==> src/rtl/h264_enc_cfg_pkg.sv <==
// Shared types and register map for the H264 encoder configuration sequencer.
// Holds the encoder register offsets, the sequencer and write-engine states, and the entry index type.
package h264_enc_cfg_pkg;

    localparam logic [31:0] REG_ENABLE = 32'h04;
    localparam logic [31:0] REG_QP     = 32'h0C;
    localparam logic [31:0] REG_HRES   = 32'h18;
    localparam logic [31:0] REG_VRES   = 32'h1C;

    localparam int unsigned QP_MAX    = 51;
    localparam logic [1:0]  RESP_OKAY = 2'b00;

    typedef logic [2:0] entry_idx_t;
    localparam entry_idx_t LAST_IDX = 3'd4;

    typedef enum logic [2:0] {
        S_WAIT_START,
        S_IDLE,
        S_ISSUE,
        S_XFER,
        S_DONE
    } seq_state_t;

    typedef enum logic [1:0] {
        E_IDLE,
        E_AW,
        E_W,
        E_B
    } wr_state_t;

endpackage

==> src/rtl/h264_axil_wr_master.sv <==
// Single AXI4-Lite write engine: AW, then W, then B, with a per-phase timeout.
// Valids are decoded from the registered state, so they fall as soon as reset asserts.
module h264_axil_wr_master
    import h264_enc_cfg_pkg::*;
#(
    parameter int unsigned TIMEOUT = 255
) (
    input  logic        SYSCLK,
    input  logic        NSYSRESET,
    input  logic        start,
    input  logic [31:0] addr,
    input  logic [31:0] data,
    output logic        done,
    output logic        err,
    output logic [31:0] awaddr,
    output logic        awvalid,
    input  logic        awready,
    output logic [31:0] wdata,
    output logic        wvalid,
    input  logic        wready,
    input  logic [1:0]  bresp,
    input  logic        bvalid,
    output logic        bready
);

    localparam logic [15:0] TMO_LAST = 16'(TIMEOUT - 1);

    wr_state_t   st;
    wr_state_t   st_nxt;
    logic [15:0] tmo_cnt;
    logic        hs;
    logic        tmo;

    always_ff @(posedge SYSCLK or negedge NSYSRESET) begin
        if (!NSYSRESET) begin
            st      <= E_IDLE;
            tmo_cnt <= '0;
            awaddr  <= '0;
            wdata   <= '0;
        end else begin
            st <= st_nxt;
            if (st_nxt != st || st_nxt == E_IDLE)
                tmo_cnt <= '0;
            else
                tmo_cnt <= tmo_cnt + 16'd1;
            if (start && st == E_IDLE) begin
                awaddr <= addr;
                wdata  <= data;
            end
        end
    end

    always_comb begin
        hs = 1'b0;
        unique case (st)
            E_AW:    hs = awready;
            E_W:     hs = wready;
            E_B:     hs = bvalid;
            default: hs = 1'b0;
        endcase
    end

    assign tmo = (st != E_IDLE) && !hs && (tmo_cnt == TMO_LAST);

    always_comb begin
        st_nxt = st;
        unique case (st)
            E_IDLE: if (start) st_nxt = E_AW;
            E_AW: begin
                if (awready)  st_nxt = E_W;
                else if (tmo) st_nxt = E_IDLE;
            end
            E_W: begin
                if (wready)   st_nxt = E_B;
                else if (tmo) st_nxt = E_IDLE;
            end
            E_B: if (bvalid || tmo) st_nxt = E_IDLE;
            default: st_nxt = E_IDLE;
        endcase
    end

    always_comb begin
        awvalid = (st == E_AW);
        wvalid  = (st == E_W);
        bready  = (st == E_B);
        done    = (st == E_B) && bvalid && (bresp == RESP_OKAY);
        err     = tmo || ((st == E_B) && bvalid && (bresp != RESP_OKAY));
    end

endmodule

==> src/rtl/h264_enc_cfg_sequencer.sv <==
// Programs the encoder's QP/HRES/VRES/ENABLE registers at power-up and on host
// request (applied only in vblank), and gates frame starts while programming.
module h264_enc_cfg_sequencer
    import h264_enc_cfg_pkg::*;
#(
    parameter int unsigned DEF_QP    = 10,
    parameter int unsigned DEF_HRES  = 224,
    parameter int unsigned DEF_VRES  = 224,
    parameter int unsigned START_DLY = 50,
    parameter int unsigned TIMEOUT   = 255
) (
    input  logic        SYSCLK,
    input  logic        NSYSRESET,
    input  logic        cfg_req_i,
    input  logic [5:0]  cfg_qp_i,
    input  logic [15:0] cfg_hres_i,
    input  logic [15:0] cfg_vres_i,
    output logic        cfg_ack_o,
    output logic        cfg_rej_o,
    input  logic        vblank_i,
    input  logic        frame_start_i,
    output logic        frame_start_o,
    output logic        busy_o,
    output logic        err_o,
    output logic [7:0]  drop_cnt_o,
    output logic [31:0] awaddr,
    output logic        awvalid,
    input  logic        awready,
    output logic [31:0] wdata,
    output logic        wvalid,
    input  logic        wready,
    input  logic [1:0]  bresp,
    input  logic        bvalid,
    output logic        bready
);

    localparam logic [15:0] DLY_LAST = 16'(START_DLY - 1);

    seq_state_t  state;
    seq_state_t  state_nxt;
    entry_idx_t  idx;
    logic [15:0] dly_cnt;
    logic        pending;
    logic [5:0]  qp_r;
    logic [15:0] hres_r;
    logic [15:0] vres_r;
    logic        start;
    logic        wr_done;
    logic        wr_err;
    logic [31:0] ent_addr;
    logic [31:0] ent_data;
    logic        req_bad;

    // Resolutions must be non-zero multiples of a macroblock (16 pixels).
    assign req_bad = (cfg_qp_i > 6'(QP_MAX))
                   || (cfg_hres_i == '0) || (cfg_hres_i[3:0] != '0)
                   || (cfg_vres_i == '0) || (cfg_vres_i[3:0] != '0)
                   || pending || busy_o;

    assign frame_start_o = frame_start_i & ~busy_o;

    always_ff @(posedge SYSCLK or negedge NSYSRESET) begin
        if (!NSYSRESET) state <= S_WAIT_START;
        else            state <= state_nxt;
    end

    always_comb begin
        state_nxt = state;
        unique case (state)
            S_WAIT_START: if (dly_cnt == DLY_LAST) state_nxt = S_ISSUE;
            S_IDLE:       if (pending && vblank_i) state_nxt = S_ISSUE;
            S_ISSUE:      state_nxt = S_XFER;
            S_XFER: begin
                if (wr_err)       state_nxt = S_IDLE;
                else if (wr_done) state_nxt = (idx == LAST_IDX) ? S_DONE : S_ISSUE;
            end
            S_DONE:       state_nxt = S_IDLE;
            default:      state_nxt = S_IDLE;
        endcase
    end

    always_comb begin
        start    = (state == S_ISSUE);
        ent_addr = REG_ENABLE;
        ent_data = '0;
        unique case (idx)
            3'd0: begin ent_addr = REG_ENABLE; ent_data = 32'd0;            end
            3'd1: begin ent_addr = REG_QP;     ent_data = {26'b0, qp_r};    end
            3'd2: begin ent_addr = REG_HRES;   ent_data = {16'b0, hres_r};  end
            3'd3: begin ent_addr = REG_VRES;   ent_data = {16'b0, vres_r};  end
            default: begin ent_addr = REG_ENABLE; ent_data = 32'd1;         end
        endcase
    end

    always_ff @(posedge SYSCLK or negedge NSYSRESET) begin
        if (!NSYSRESET) begin
            dly_cnt    <= '0;
            idx        <= '0;
            pending    <= 1'b0;
            qp_r       <= 6'(DEF_QP);
            hres_r     <= 16'(DEF_HRES);
            vres_r     <= 16'(DEF_VRES);
            busy_o     <= 1'b0;
            err_o      <= 1'b0;
            cfg_ack_o  <= 1'b0;
            cfg_rej_o  <= 1'b0;
            drop_cnt_o <= '0;
        end else begin
            busy_o    <= (state_nxt != S_IDLE);
            cfg_ack_o <= (state_nxt == S_DONE);
            cfg_rej_o <= cfg_req_i && req_bad;
            if (state == S_WAIT_START)
                dly_cnt <= dly_cnt + 16'd1;
            // Power-up starts at the QP entry: the encoder is not yet enabled.
            if (state == S_WAIT_START && state_nxt == S_ISSUE)
                idx <= 3'd1;
            else if (state == S_IDLE && state_nxt == S_ISSUE)
                idx <= 3'd0;
            else if (state == S_XFER && wr_done && idx != LAST_IDX)
                idx <= idx + 3'd1;
            if (cfg_req_i && !req_bad) begin
                pending <= 1'b1;
                qp_r    <= cfg_qp_i;
                hres_r  <= cfg_hres_i;
                vres_r  <= cfg_vres_i;
            end else if (state == S_IDLE && state_nxt == S_ISSUE) begin
                pending <= 1'b0;
            end
            if (wr_err)
                err_o <= 1'b1;
            if (frame_start_i && busy_o && drop_cnt_o != 8'hFF)
                drop_cnt_o <= drop_cnt_o + 8'd1;
        end
    end

    h264_axil_wr_master #(
        .TIMEOUT (TIMEOUT)
    ) u_wr (
        .SYSCLK    (SYSCLK),
        .NSYSRESET (NSYSRESET),
        .start     (start),
        .addr      (ent_addr),
        .data      (ent_data),
        .done      (wr_done),
        .err       (wr_err),
        .awaddr    (awaddr),
        .awvalid   (awvalid),
        .awready   (awready),
        .wdata     (wdata),
        .wvalid    (wvalid),
        .wready    (wready),
        .bresp     (bresp),
        .bvalid    (bvalid),
        .bready    (bready)
    );

endmodule

==> config.mk <==
export PLATFORM = asap7
export DESIGN_NAME = h264_enc_cfg_sequencer
export DESIGN_NICKNAME = d
export VERILOG_FILES = /design/src/rtl/h264_enc_cfg_pkg.sv /design/src/rtl/h264_axil_wr_master.sv /design/src/rtl/h264_enc_cfg_sequencer.sv
export SDC_FILE = /design/constraint.sdc
export NUM_CORES = 1
export LEC_CHECK = 0
export BUFFER_PORTS_ARGS = -buffer_cell BUFx2_ASAP7_75t_R
export CORE_UTILIZATION = 40
export CORNER = TC
export CTS_BUF_LIST = BUFx16f_ASAP7_75t_R
export CTS_CLUSTER_SIZE = 12
export DETAILED_ROUTE_END_ITERATION = 10
export PLACE_DENSITY = 0.7
export SYNTH_ARGS = -nofsm -noshare
export SYNTH_HDL_FRONTEND = slang
export SYNTH_SLANG_ARGS = --single-unit
==> constraint.sdc <==
# times in ps, capacitances in fF
create_clock -name SYSCLK -period 450 [get_ports SYSCLK]
set_input_delay 45 -clock SYSCLK [delete_from_list [all_inputs] [get_ports SYSCLK]]
set_output_delay 45 -clock SYSCLK [all_outputs]
set_load 5 [all_outputs]
# == Word level (Yosys, flattened, before mapping) ==
# Index checks and enable logic that the tools add are counted.
# word_totals
output_inout_bits,80
wordCells,101
ff_bits,155
inputBits,48
# op_classes
n_eq_ne,18
n_mux,21
reduce_logical,39
n_bitwise,2
order_cmp,1
add_sub_neg,4
# op_table
cell,count
$pmux 16 s4,1
$add 16x1->16 const B,2
$logic_not 16->1,2
$mux 3,8
$eq 16x6->1 const B,1
$eq 16x8->1 const B,1
$mux 16,1
$eq 3x2->1 const B,5
$logic_and 1x1->1,15
$pmux 5 s3,1
$pmux 3 s4,1
$mux 2,5
$logic_or 1x1->1,9
$add 8x1->8 const B,1
$ne 8x8->1 const B,1
$pmux 2 s4,1
$reduce_bool 4->1,2
$eq 3x1->1 const B,2
$eq 3x3->1 const B,2
$gt 6x6->1 const B,1
$logic_not 2->1,3
$logic_not 3->1,2
$reduce_bool 2->1,3
$eq 2x2->1 const B,2
other kinds (11),13

# == Depth between registers and ports, before layout ==
# Gate-level depths: netlist of run 1.
# logic_depth
word_depth,12
ltp_mapped,9
mapped_depth_nobuf,7

# == Hierarchy ==
# A second synthesis of run 1 with hierarchy kept.
# hier_totals
hier_cells,725
area_unflattened_um2,108.475
# by_module_without_submodules
mod,area_each_um2,n_inst,cells_per_inst,seq_area_each_um2
h264_axil_wr_master,54.660,1,369,31.085
h264_enc_cfg_sequencer,53.815,1,356,27.294

# == Least setup slack after synthesis of run 1 ==
# No wires, ideal clock.
# synth_path
path_type,reg2reg
start,reg state[0]
end,reg dly_cnt[15]
period_less_slack_ps,404.2
stages_incl_launch_ff,8
setup_slack_ps,45.8
n_path_buf,0
t_arrival_ps,385.4
required_ps,431.1
cell_sequence,DFFASRHQNx1 INVx1 OR5x1 OR4x1 OR5x1 OR4x1 OR3x1 XOR2x2
# synth_between
elab_chain_cells,1
# synth_rtl
item,line_no,text
"start, declared",h264_enc_cfg_sequencer.sv:39,seq_state_t state;
"start signal, assigned",h264_enc_cfg_sequencer.sv:64,else state <= state_nxt;
$logic_not 3->1,h264_enc_cfg_sequencer.sv:112,if (state == S_WAIT_START)
"end signal, assigned",h264_enc_cfg_sequencer.sv:113,dly_cnt <= dly_cnt + 16'd1;
"end, declared",h264_enc_cfg_sequencer.sv:42,logic [15:0] dly_cnt;
# Every way passes these cells.
# A chain may end at the register's enable or synchronous reset.

# == Worst setup path in the final report of run 1 ==
# Ends and elaborated chain as after synthesis.

==> results of run 1 <==
power groups by stage:
stage | Clock [mW] | Sequential [mW] | Combinational (mW)
floorplan | 0 | 0.338 | 0.253
global placement | 0 | 0.350 | 0.302
detailed placement | 0 | 0.352 | 0.305
CTS | 0.246 | 0.347 | 0.306
global route | 0.255 | 0.351 | 0.319
finish | 0.242 | 0.347 | 0.304
sequential cells by signal (all words and copies together) (netlist names), 2 cells and up:
register      flops
dly_cnt          16
hres_r           16
u_wr.tmo_cnt     16
u_wr.wdata       16
vres_r           16
drop_cnt_o        8
qp_r              6
idx               3
u_wr.awaddr       3
state             2
u_wr.st           2
path summary, 6_finish.rpt:
check	slack, ps	cells past startpoint	startpoint	end
worst max register to register	20	7	state[0]	dly_cnt[15]
worst max-delay path	20	7	state[0]	dly_cnt[15]
worst min-delay path	12	1	NSYSRESET	u_wr.wdata[15]
min in group SYSCLK	17	2	cfg_req_i	cfg_rej_o
max in group asynchronous	300	2	NSYSRESET	qp_r[1]
worst min register to register	57	1	pending	pending
routing by layer:
metal | up-vias | global-route usage (%)
M2 | 2899 | 16.6
M6 | 0 | 0
M4 | 83 | 1.86
M3 | 327 | 13.3
M1 | 1942 | -
M7 | - | 0
M5 | 0 | 3.12
cell type report:
class | count | share of cell area [%]
Clock buffer | 9 | 3.08
Clock inverter | 6 | 0.327
Sequential cell | 109 | 44.1
Timing Repair Buffer | 88 | 7.14
Tap cell | 102 | 3.17
Tie cell | 154 | 7.19
Multi-Input combinational cell | 293 | 32.1
Inverter | 63 | 2.94
cell families after synthesis:
kind of cell	Yosys count	synth area share, %
XOR/XNOR	18	3.66
buffers and inverters	127	9.41
AO/OA/AOI/OAI	95	13.6
other	2	0.111
flip-flops	109	52.4
AND/OR/NAND/NOR	180	20.9
stage by stage:
| stage | total power, mW | instance area, um2 |
|---|---|---|
| after detailed placement | 0.657 | 90.6 |
| after CTS | 0.899 | 93.7 |
| after global placement | 0.651 | 90.6 |
| after floorplan | 0.591 | 85.6 |
| final | 0.894 | 93.7 |
| after global routing | 0.924 | 93.7 |
critical path: cells and delay by family, from the launching register on:
family	cells	cell delay (ps)
simple gates	5	277
xor+xnor	1	36
flops	1	70
buf+inv	1	28
cell usage in the layout (no fill, tap or decap):
master / count
BUFx16f: 9
AND3x1: 23
OR5x1: 8
BUFx2: 81
OR2x2: 19
DFFASRHQNx1: 109
TIELOx1: 45
OAI21x1: 13
AO221x1: 1
NAND3x1: 1
OAI22x1: 1
OA222x2: 5
OR3x1: 22
XOR2x2: 11
AND5x1: 3
INVx2: 3
NOR2x1: 11
BUFx6f: 3
AND4x1: 8
OR4x1: 15
AO21x1: 12
NAND2x1: 45
AND2x2: 25
OA21x2: 33
AOI21x1: 13
XNOR2x2: 7
AO32x1: 1
INVx1: 66
TIEHIx1: 109
BUFx3: 4
AO211x2: 1
OA211x2: 15
==> summary.md, run 1 <==
| Metric | Value |
|---|---|
| Status | `finished, final reports clean` |
| Internal | `0.560 mW` |
| Num CTS Buffers | `9` |
| Worst hold margin | `12.0 ps` |
| Initial Util | `around 41%` |
| Relative slew margins | `~40%` |
| # fillers | `~970` |
| Core Rows | `51` |
| Global-route wire length before repair | `~2.4 mm` |
| Synth Cell Area | `approximately 80 um2` |
| Final Util | `about half` |
| Final Cycle Share | `between 90% and 100%` |
| WL M4 | `~130 um` |
| Fin Setup TNS | `0 ps` |
| Crit-path cells | `INVx1 > OR5x1 > OR4x1 > OR5x1 > OR4x1 > OR3x1 > XOR2x2` |
| Sequential Power Share | `38.8%` |
| Dpl hpwl | `between 1 and 1.5 mm` |
| Yosys warning count | `1` |
| Total core area | `193 um2` |
| Worst setup EP type | `register` |
| Inst Count DP | `just over 800` |
| Top cell type's share of synthesized area | `between 50% and 60%` |
| Remaining DRCs | `0` |
| Slowest-stage cell, CP | `DFFASRHQNx1` |
| I/O Buffers | `82` |
| Min-Delay Path Class | `primary input to asynchronous set/reset pin` |
| CP Data Arrival Time | `460 ps` |
| Crit path launch type | `register` |
| CTS tree | `built` |
| Final Setup Violations | `0` |
| Measured slew at the worst slew-check pin | `approximately 190 ps` |
| Yosys top cell by area | `DFFASRHQNx1` |
| Ys async rst share | `between 90% and 100%` |
| CP required | `approximately 480 ps` |
| RSZ-0062 raised after global routing | `no` |
| CTS clk-pin slew, worst paths | `approximately 12 ps` |
| DRT Pass-1 Iters | `3` |
| Max-Cap Viols | `0` |
| CTS max path bufs | `2` |
| Largest net degree at the start of global routing | `52` |
| Layout Cells excl Fill | `just over 800` |
| Die area | `between 200 and 300 um2` |
| Vias in the first global route | `4992` |
| Antenna diodes | `0` |
| Vias | `between 5000 and 6000` |
| Post-CTS setup repair buffer count | `0` |
| P&R area growth vs syn | `18.8%` |
| Hold_buf cts | `0` |
| Maximum clock frequency | `2320 MHz` |
| Power per cell area | `9540 nW/um2` |
| Leakage | `68.0 nW` |
| CTS sink cnt | `approximately 110` |
| Routed length per placed instance | `about 1.8 um` |
| Yosys reg bits | `109` |
| DRT iter0 DRCs | `approximately 150` |
| Switching part of the total | `roughly 37%` |
| Via-per-instance ratio | `roughly 6.4` |
| Most common cell in the synthesized netlist | `DFFASRHQNx1` |
| I/O pin total | `128` |
| Net Sw Power | `~0.33 mW` |
| Multi-input gate area | `~30 um2` |
| Overflow after GRT | `0` |
| Post-CTS sizing | `0` |
| Predominant post-synthesis flop cell | `DFFASRHQNx1` |
| Final worst slack | `roughly 20 ps` |
| Final Net Count | `766` |
| Clk Latency, worst-skew pair | `~49 ps` |
| Height of the die | `between 15 and 20 um` |
| Register Area | `41.3 um2` |
| CP max FO | `5` |
| Fin. Hold Viols | `0` |
| Gp weighted congestion | `~0.55` |
| Die W | `between 15 and 20 um` |
| WL final | `approximately 1.5 mm` |
| Final ANT Viol Nets | `0` |
| Peak VDD IR | `between 3 and 4 mV` |
| Clock share of power | `between 20% and 30%` |
| Root Buffer | `BUFx16f` |
| H-tree Lvls | `3` |
| Area contributors post-synth | `DFFASRHQNx1, BUFx2, NAND2x1` |
| Max Used Layer | `M5` |
| Skew final | `slightly below 5 ps` |
| Syn_area_per_cell | `between 0.1 and 0.15 um2` |
| Final Critical Period | `about 430 ps` |
| Commonest cells in the netlist | `DFFASRHQNx1, BUFx2, INVx1, NAND2x1, OA21x2` |
| Pre-CTS WS | `around 25 ps` |
| Detail Route M3 WL | `709 um` |
| Share of total power in combinational logic | `around a third` |
| GRT Util Overall | `7.08%` |
| Share of cells above drive strength 1 | `29.9%` |
| Cells after Synth | `531` |
| Critical Path Max Stage Delay | `approximately 70 ps` |
| Sequential share of the synthesized area | `between 50% and 60%` |
| Cell variety after synth | `28` |
| Worst Path Class, Setup | `register to register` |
| M2 WL | `~570 um` |
| Slew Limit Fails | `0` |
Note: power is estimated with default switching activity, not from simulation.
==> inputs of run 2 (changes only) <==
--- a/config.mk
+++ b/config.mk
@@ -5,13 +5,13 @@
 export SDC_FILE = /design/constraint.sdc
 export NUM_CORES = 1
 export LEC_CHECK = 0
-export BUFFER_PORTS_ARGS = -buffer_cell BUFx2_ASAP7_75t_R
-export CORE_UTILIZATION = 40
+export CORE_UTILIZATION = 59
 export CORNER = TC
 export CTS_BUF_LIST = BUFx16f_ASAP7_75t_R
 export CTS_CLUSTER_SIZE = 12
 export DETAILED_ROUTE_END_ITERATION = 10
-export PLACE_DENSITY = 0.7
+export DONT_BUFFER_PORTS = 1
+export PLACE_DENSITY = 0.84
 export SYNTH_ARGS = -nofsm -noshare
 export SYNTH_HDL_FRONTEND = slang
 export SYNTH_SLANG_ARGS = --single-unit
==> summary.md, run 2 (synthesis results as in run 1) <==
| Metric | Value |
|---|---|
| Clock share of power | `between 20 and 30%` |
| CTS tree | `built` |
| Final Cycle Share | `between 90 and 100%` |
| Power per cell area | `9830 nW/um2` |
| CTS sink cnt | `~110` |
| Final Setup Violations | `0` |
| Reg2reg path depth | `7` |
| Final ANT Viol Nets | `0` |
| Slowest-stage cell, CP | `DFFASRHQNx1` |
| Total core area | `130 um2` |
| Relative slew margins | `under 10%` |
| Num CTS Buffers | `9` |
| Overflow after GRT | `0` |
| DRT Pass-1 Iters | `4` |
| Skew final | `approximately 4.3 ps` |
| WL final | `~1.4 mm` |
| CTS max path bufs | `2` |
| CP required | `483 ps` |
| # fillers | `between 600 and 700` |
| Crit-path cells | `INVx1 > OR5x1 > OR4x1 > OR5x1 > OR4x1 > OR3x1 > XOR2x2` |
| Vias | `roughly 4900` |
| Multi-input gate area | `between 30 and 40 um2` |
| Largest net degree at the start of global routing | `110` |
| Internal reg-to-reg setup slack | `around 22 ps` |
| I/O Buffers | `0` |
| Worst setup EP type | `register` |
| Height of the die | `~14 um` |
| DRT iter0 DRCs | `approximately 170` |
| CP Data Arrival Time | `approximately 460 ps` |
| Via-per-instance ratio | `roughly 6.8` |
| Final Net Count | `about 690` |
| Critical Path Max Stage Delay | `between 70 and 80 ps` |
| Net Sw Power | `about 0.33 mW` |
| Reg-to-reg endpoint | `dly_cnt[15]` |
| Failing checks | `negative hold slack` |
| Antenna diodes | `0` |
| H-tree Lvls | `3` |
| Final Critical Period | `approximately 430 ps` |
| Register Area | `approximately 41 um2` |
| Worst Path Class, Setup | `register to register` |
| Status | `finished, violations left` |
| Routed length per placed instance | `~1.9 um` |
| Remaining DRCs | `0` |
| Share of total power in combinational logic | `30.5%` |
| Internal | `0.532 mW` |
| Die W | `roughly 14 um` |
| Initial Util | `between 60% and 70%` |
| Core Rows | `42` |
| Clk Latency, worst-skew pair | `just under 50 ps` |
| Die area | `184 um2` |
| CTS clk-pin slew, worst paths | `13 ps` |
| Root Buffer | `BUFx16f` |
| Crit path launch type | `register` |
| Total power | `0.861 mW` |
| Leakage | `approximately 62 nW` |
| Sequential Power Share | `between 40% and 50%` |
| Worst r2r src | `state[0]` |
| P&R area growth vs syn | `11.0%` |
| Vias in the first global route | `4649` |
| Measured slew at the worst slew-check pin | `slightly below 300 ps` |
| CP endpoint | `dly_cnt[15]` |
| Fin. Hold Viols | `1` |
| I/O pin total | `between 100 and 150` |
| Share of cells above drive strength 1 | `between 20% and 30%` |
| Worst Setup SP | `state[0]` |
| Min-Delay Path Class | `primary input to asynchronous set/reset pin` |
| Max-Cap Viols | `0` |
| Global-route wire length before repair | `approximately 2.2 mm` |
| Final worst slack | `between 20 and 25 ps` |
| Maximum clock frequency | `around 2300 MHz` |
| Peak VDD IR | `about 3.8 mV` |
| Worst hold margin | `-0.678 ps` |
| Fin Setup TNS | `0 ps` |
| Gp weighted congestion | `between 0.5 and 0.6` |
| CP max FO | `5` |
| Slew Limit Fails | `0` |
| Pre-CTS WS | `approximately 25 ps` |
| Dpl hpwl | `1.04 mm` |
| GRT Util Overall | `a little under a tenth` |
| RSZ-0062 raised after global routing | `no` |
| Most frequent cells in the layout | `DFFASRHQNx1, TIEHIx1, INVx1, NAND2x1, TIELOx1` |
| Switching part of the total | `about two fifths` |
[run 2: changes by cell type in the layout (fill, tap and decap cells not counted)]
cell,previous run,this run
BUFx2,81,2
BUFx3,4,3
BUFx6f,3,2
BUFx8,0,1
INVx1,66,64
INVx2,3,2
INVx3,0,1
INVx4,0,2
INVx5,0,1
[run 2: worst min path at each step]
stage,cells past startpoint,to,slack (ps),from
after floorplan,0,hres_r[5],18,NSYSRESET
after global placement,0,u_wr.tmo_cnt[5],27,NSYSRESET
after detailed placement,0,u_wr.tmo_cnt[5],27,NSYSRESET
after CTS,1,qp_r[0],1,cfg_qp_i[0]
after global routing,1,qp_r[0],0.8,cfg_qp_i[0]
final,1,u_wr.tmo_cnt[5],-0.7,NSYSRESET
[run 2: through the flow]
step | utilization [%] | cells | hold slack, ps | instance area (um2)
4_1_cts | 67.2 | 727 | 1.23 | 87.6
5_1_grt | 67.2 | 727 | 0.832 | 87.6
3_5_place_dp | 64.3 | 708 | 26.8 | 83.9
6_report | 67.2 | 727 | -0.678 | 87.6
3_3_place_gp | 64.3 | 708 | 27.0 | 83.9
2_1_floorplan | - | 683 | 18.3 | 85.6
[run 2: routing by layer]
| layer | vias to the layer above | GRT usage (%) | wire [um] |
|---|---|---|---|
| M1 | 1783 | - | - |
| M2 | 2690 | 21.3 | 463 |
| M3 | 382 | 17.5 | 647 |
| M4 | 85 | 4.26 | 193 |
| M5 | 0 | 3.42 | 89 |
| M6 | 0 | 0 | 0 |
| M7 | - | 0 | 0 |
[run 2: area by class of cell]
cell class | instances | share of cell area [%]
Timing Repair Buffer | 8 | 0.999
Clock buffer | 9 | 3.30
Tie cell | 154 | 7.69
Tap cell | 84 | 2.80
Sequential cell | 109 | 47.2
Inverter | 63 | 3.15
Clock inverter | 7 | 0.582
Multi-Input combinational cell | 293 | 34.3
[run 2: worst max-delay path, delay by kind of cell, from the launching register on]
kind | cells | cell delay [ps]
flops | 1 | 71
simple gates | 5 | 277
buf+inv | 1 | 27
xor+xnor | 1 | 35
[run 2: power by group through the flow]
stage / Sequential (mW) / Clock, mW / Combinational [mW]
after global routing: 0.351 / 0.263 / 0.274
after detailed placement: 0.352 / 0 / 0.255
final: 0.347 / 0.251 / 0.262
after global placement: 0.350 / 0 / 0.251
after CTS: 0.347 / 0.254 / 0.262
after floorplan: 0.338 / 0 / 0.253
[run 2: timing repair]
item | in CTS | in global routing
endpoints found under the setup margin | 0 | 0
hold buffers | 3 | 0
setup buffers | 0 | 0
hold endpoints to repair | 111 | 0
==> inputs of run 3 (changes only) <==
--- a/config.mk
+++ b/config.mk
@@ -5,6 +5,7 @@
 export SDC_FILE = /design/constraint.sdc
 export NUM_CORES = 1
 export LEC_CHECK = 0
+export ABC_CLOCK_PERIOD_IN_PS = 450
 export CORE_UTILIZATION = 59
 export CORNER = TC
 export CTS_BUF_LIST = BUFx16f_ASAP7_75t_R
@@ -14,4 +15,6 @@
 export PLACE_DENSITY = 0.84
 export SYNTH_ARGS = -nofsm -noshare
 export SYNTH_HDL_FRONTEND = slang
+export SYNTH_HIERARCHICAL = 1
+export SYNTH_MINIMUM_KEEP_SIZE = 0
 export SYNTH_SLANG_ARGS = --single-unit
==> summary.md, run 3 <==
| Metric | Value |
|---|---|
| Worst Path Class, Setup | `register to register` |
| Final Setup Violations | `0` |
| Total core area | `roughly 180 um2` |
| Cells after Synth | `around 730` |
| DRT Pass-1 Iters | `5` |
| Syn_area_per_cell | `between 0.1 and 0.15 um2` |
| Final Cycle Share | `between 80% and 90%` |
| Die area | `roughly 240 um2` |
| Final worst slack | `approximately 89 ps` |
| Post-Layout Inst Area | `about 130 um2` |
| WL final | `between 1.5 and 2 mm` |
| Share of cells above drive strength 1 | `between 20% and 30%` |
| Sequential Power Share | `between 30 and 40%` |
| Placement Cell Area | `118 um2` |
| # fillers | `between 800 and 900` |
| Commonest cells in the netlist | `DFFASRHQNx1, INVx1, AND2x2, AO21x1, NAND2x1` |
| Skew final | `approximately 5.6 ps` |
| Pre-CTS WS | `between 90 and 100 ps` |
| Clk Latency, worst-skew pair | `between 50 and 60 ps` |
| Ys async rst share | `100%` |
| Slew Limit Fails | `0` |
| Share of total power in combinational logic | `between 30% and 40%` |
| H-tree Lvls | `4` |
| Fin Setup TNS | `0 ps` |
| WL M4 | `242 um` |
| Die W | `about 16 um` |
| Vias | `6856` |
| Fin. Hold Viols | `1` |
| Most frequent cells in the layout | `DFFASRHQNx1, TIEHIx1, INVx1, AND2x2, AO21x1` |
| CTS sink cnt | `roughly 150` |
| M2 WL | `633 um` |
| Largest net degree at the start of global routing | `155` |
| Gp weighted congestion | `about 0.56` |
| Global-route wire length before repair | `about 3 mm` |
| Routed length per placed instance | `roughly 1.8 um` |
| Worst hold margin | `-1.18 ps` |
| Final Net Count | `993` |
| Height of the die | `about 16 um` |
| Area contributors post-synth | `DFFASRHQNx1, AND2x2, AO21x1` |
| Leakage | `between 90 and 100 nW` |
| Most common cell in the synthesized netlist | `DFFASRHQNx1` |
| Max-Cap Viols | `0` |
| Overflow after GRT | `0` |
| Remaining DRCs | `0` |
| I/O pin total | `around 130` |
| Yosys warning count | `33` |
| Net Sw Power | `0.616 mW` |
| CP max FO | `7` |
| Crit path launch type | `register` |
| Num CTS Buffers | `17` |
| Core Rows | `49` |
| Worst setup EP type | `register` |
| Final Critical Period | `~360 ps` |
| Antenna diodes | `0` |
| Clock share of power | `around 28%` |
| Initial Util | `approximately three fifths` |
| Sequential share of the synthesized area | `between 50% and 60%` |
| CP Data Arrival Time | `~410 ps` |
| Status | `finished, violations left` |
| Peak VDD IR | `roughly 4 mV` |
| Post-CTS setup repair buffer count | `0` |
| Via-per-instance ratio | `between 6 and 7` |
| CTS tree | `built` |
| Yosys reg bits | `around 150` |
| DRT iter0 DRCs | `about 270` |
| Dpl hpwl | `1.31 mm` |
| Predominant post-synthesis flop cell | `DFFASRHQNx1` |
| Relative slew margins | `between 15 and 20%` |
| Top cell type's share of synthesized area | `between 50% and 60%` |
| RSZ-0062 raised after global routing | `no` |
| Root Buffer | `BUFx16f` |
| Maximum clock frequency | `roughly 2800 MHz` |
| GRT Util Overall | `about a tenth` |
| I/O Buffers | `0` |
| Internal | `between 0.9 and 1 mW` |
| Failing checks | `negative hold slack` |
| Yosys top cell by area | `DFFASRHQNx1` |
| Switching part of the total | `39.0%` |
| Vias in the first global route | `6183` |
| CTS clk-pin slew, worst paths | `approximately 12 ps` |
| P&R area growth vs syn | `16.7%` |
| Hold_buf cts | `33` |
| Measured slew at the worst slew-check pin | `~270 ps` |
| Final Util | `70.9%` |
| Cell variety after synth | `37` |
| CP required | `a little over 500 ps` |
| Detail Route M3 WL | `roughly 890 um` |
| Power per cell area | `12500 nW/um2` |
| Min-Delay Path Class | `primary input to asynchronous set/reset pin` |
| Biggest regs | `u_wr/awaddr x32, u_wr/wdata x32` |
| Synth Cell Area | `108 um2` |
| CTS max path bufs | `2` |
| Final ANT Viol Nets | `0` |
-- run 3: cell types whose count changed after synthesis, sizes merged, moves of 11 or more --
cell       change
AND2          +62
AO21          +55
AOI21         -11
BUF           -30
DFFASRHQN     +45
INV           +58
NAND2         +14
OR2           -13
-- run 3: cell type report --
cell class | count | area [um2] | area share [%]
multi-input combinational | 413 | 41.7 | 32.9
clock inverter | 15 | 1.05 | 0.829
inverter | 121 | 5.29 | 4.18
tap | 98 | 2.86 | 2.26
timing repair buffer | 39 | 3.15 | 2.49
clock buffer | 17 | 5.45 | 4.31
tie | 199 | 8.70 | 6.88
sequential | 154 | 58.4 | 46.1
-- run 3: final timing paths --
kind,depth (start not counted),endpoint,startpoint,slack (ps)
worst max register to register,9,busy_o,u_wr/tmo_cnt[4],89
min in group SYSCLK,3,drop_cnt_o[4],frame_start_i,5
worst max-delay path,9,busy_o,u_wr/tmo_cnt[4],89
max in group asynchronous,1,qp_r[1],NSYSRESET,316
worst min-delay path,1,vres_r[13],NSYSRESET,-1
worst min register to register,1,pending,pending,57
-- run 3: power by group through the flow --
stage	Combinational (mW)	Clock, mW	Sequential, mW
after floorplan	0.545	0	0.545
after global placement	0.557	0	0.563
after detailed placement	0.561	0	0.564
after CTS	0.576	0.447	0.559
after global routing	0.600	0.463	0.566
final	0.572	0.445	0.559
-- run 3: critical path, cell delays in order, from the launching register on --
cell         delay (ps)
DFFASRHQNx1          75
OR4x2                63
OR3x1                37
AO211x2              30
OAI21x1              12
INVx1                16
OA31x2               29
OA211x2              32
OR3x1                34
OR2x2                25
-- run 3: stage by stage --
stage | power, mW | cells | hold WS, ps
6_report | 1.58 | 1056 | -1.18
3_3_place_gp | 1.12 | 991 | 31.8
5_1_grt | 1.63 | 1056 | 2.47
3_5_place_dp | 1.13 | 991 | 31.5
2_1_floorplan | 1.09 | 921 | 18.3
4_1_cts | 1.58 | 1056 | 1.03
-- run 3: logic make-up (layout without fill, tap and decap cells) --
kind of cell    count (synthesis)  after routing  synth area share, %
compound gates                149            149                 14.1
xor+xnor                       24             24                 3.55
buf+inv                       155            192                 7.61
flops                         154            154                 53.8
other cells                     3            199                0.121
simple gates                  240            240                 20.8
-- run 3: routing by layer --
layer  vias up  part of all wire, %  global-route usage [%]
M1        2575                    -                       -
M2        3687                   34                    22.0
M3         497                   48                    17.9
M4          97                   13                    3.69
M5           0                  5.5                    3.86
M6           0                    0                       0
M7           -                    0                       0
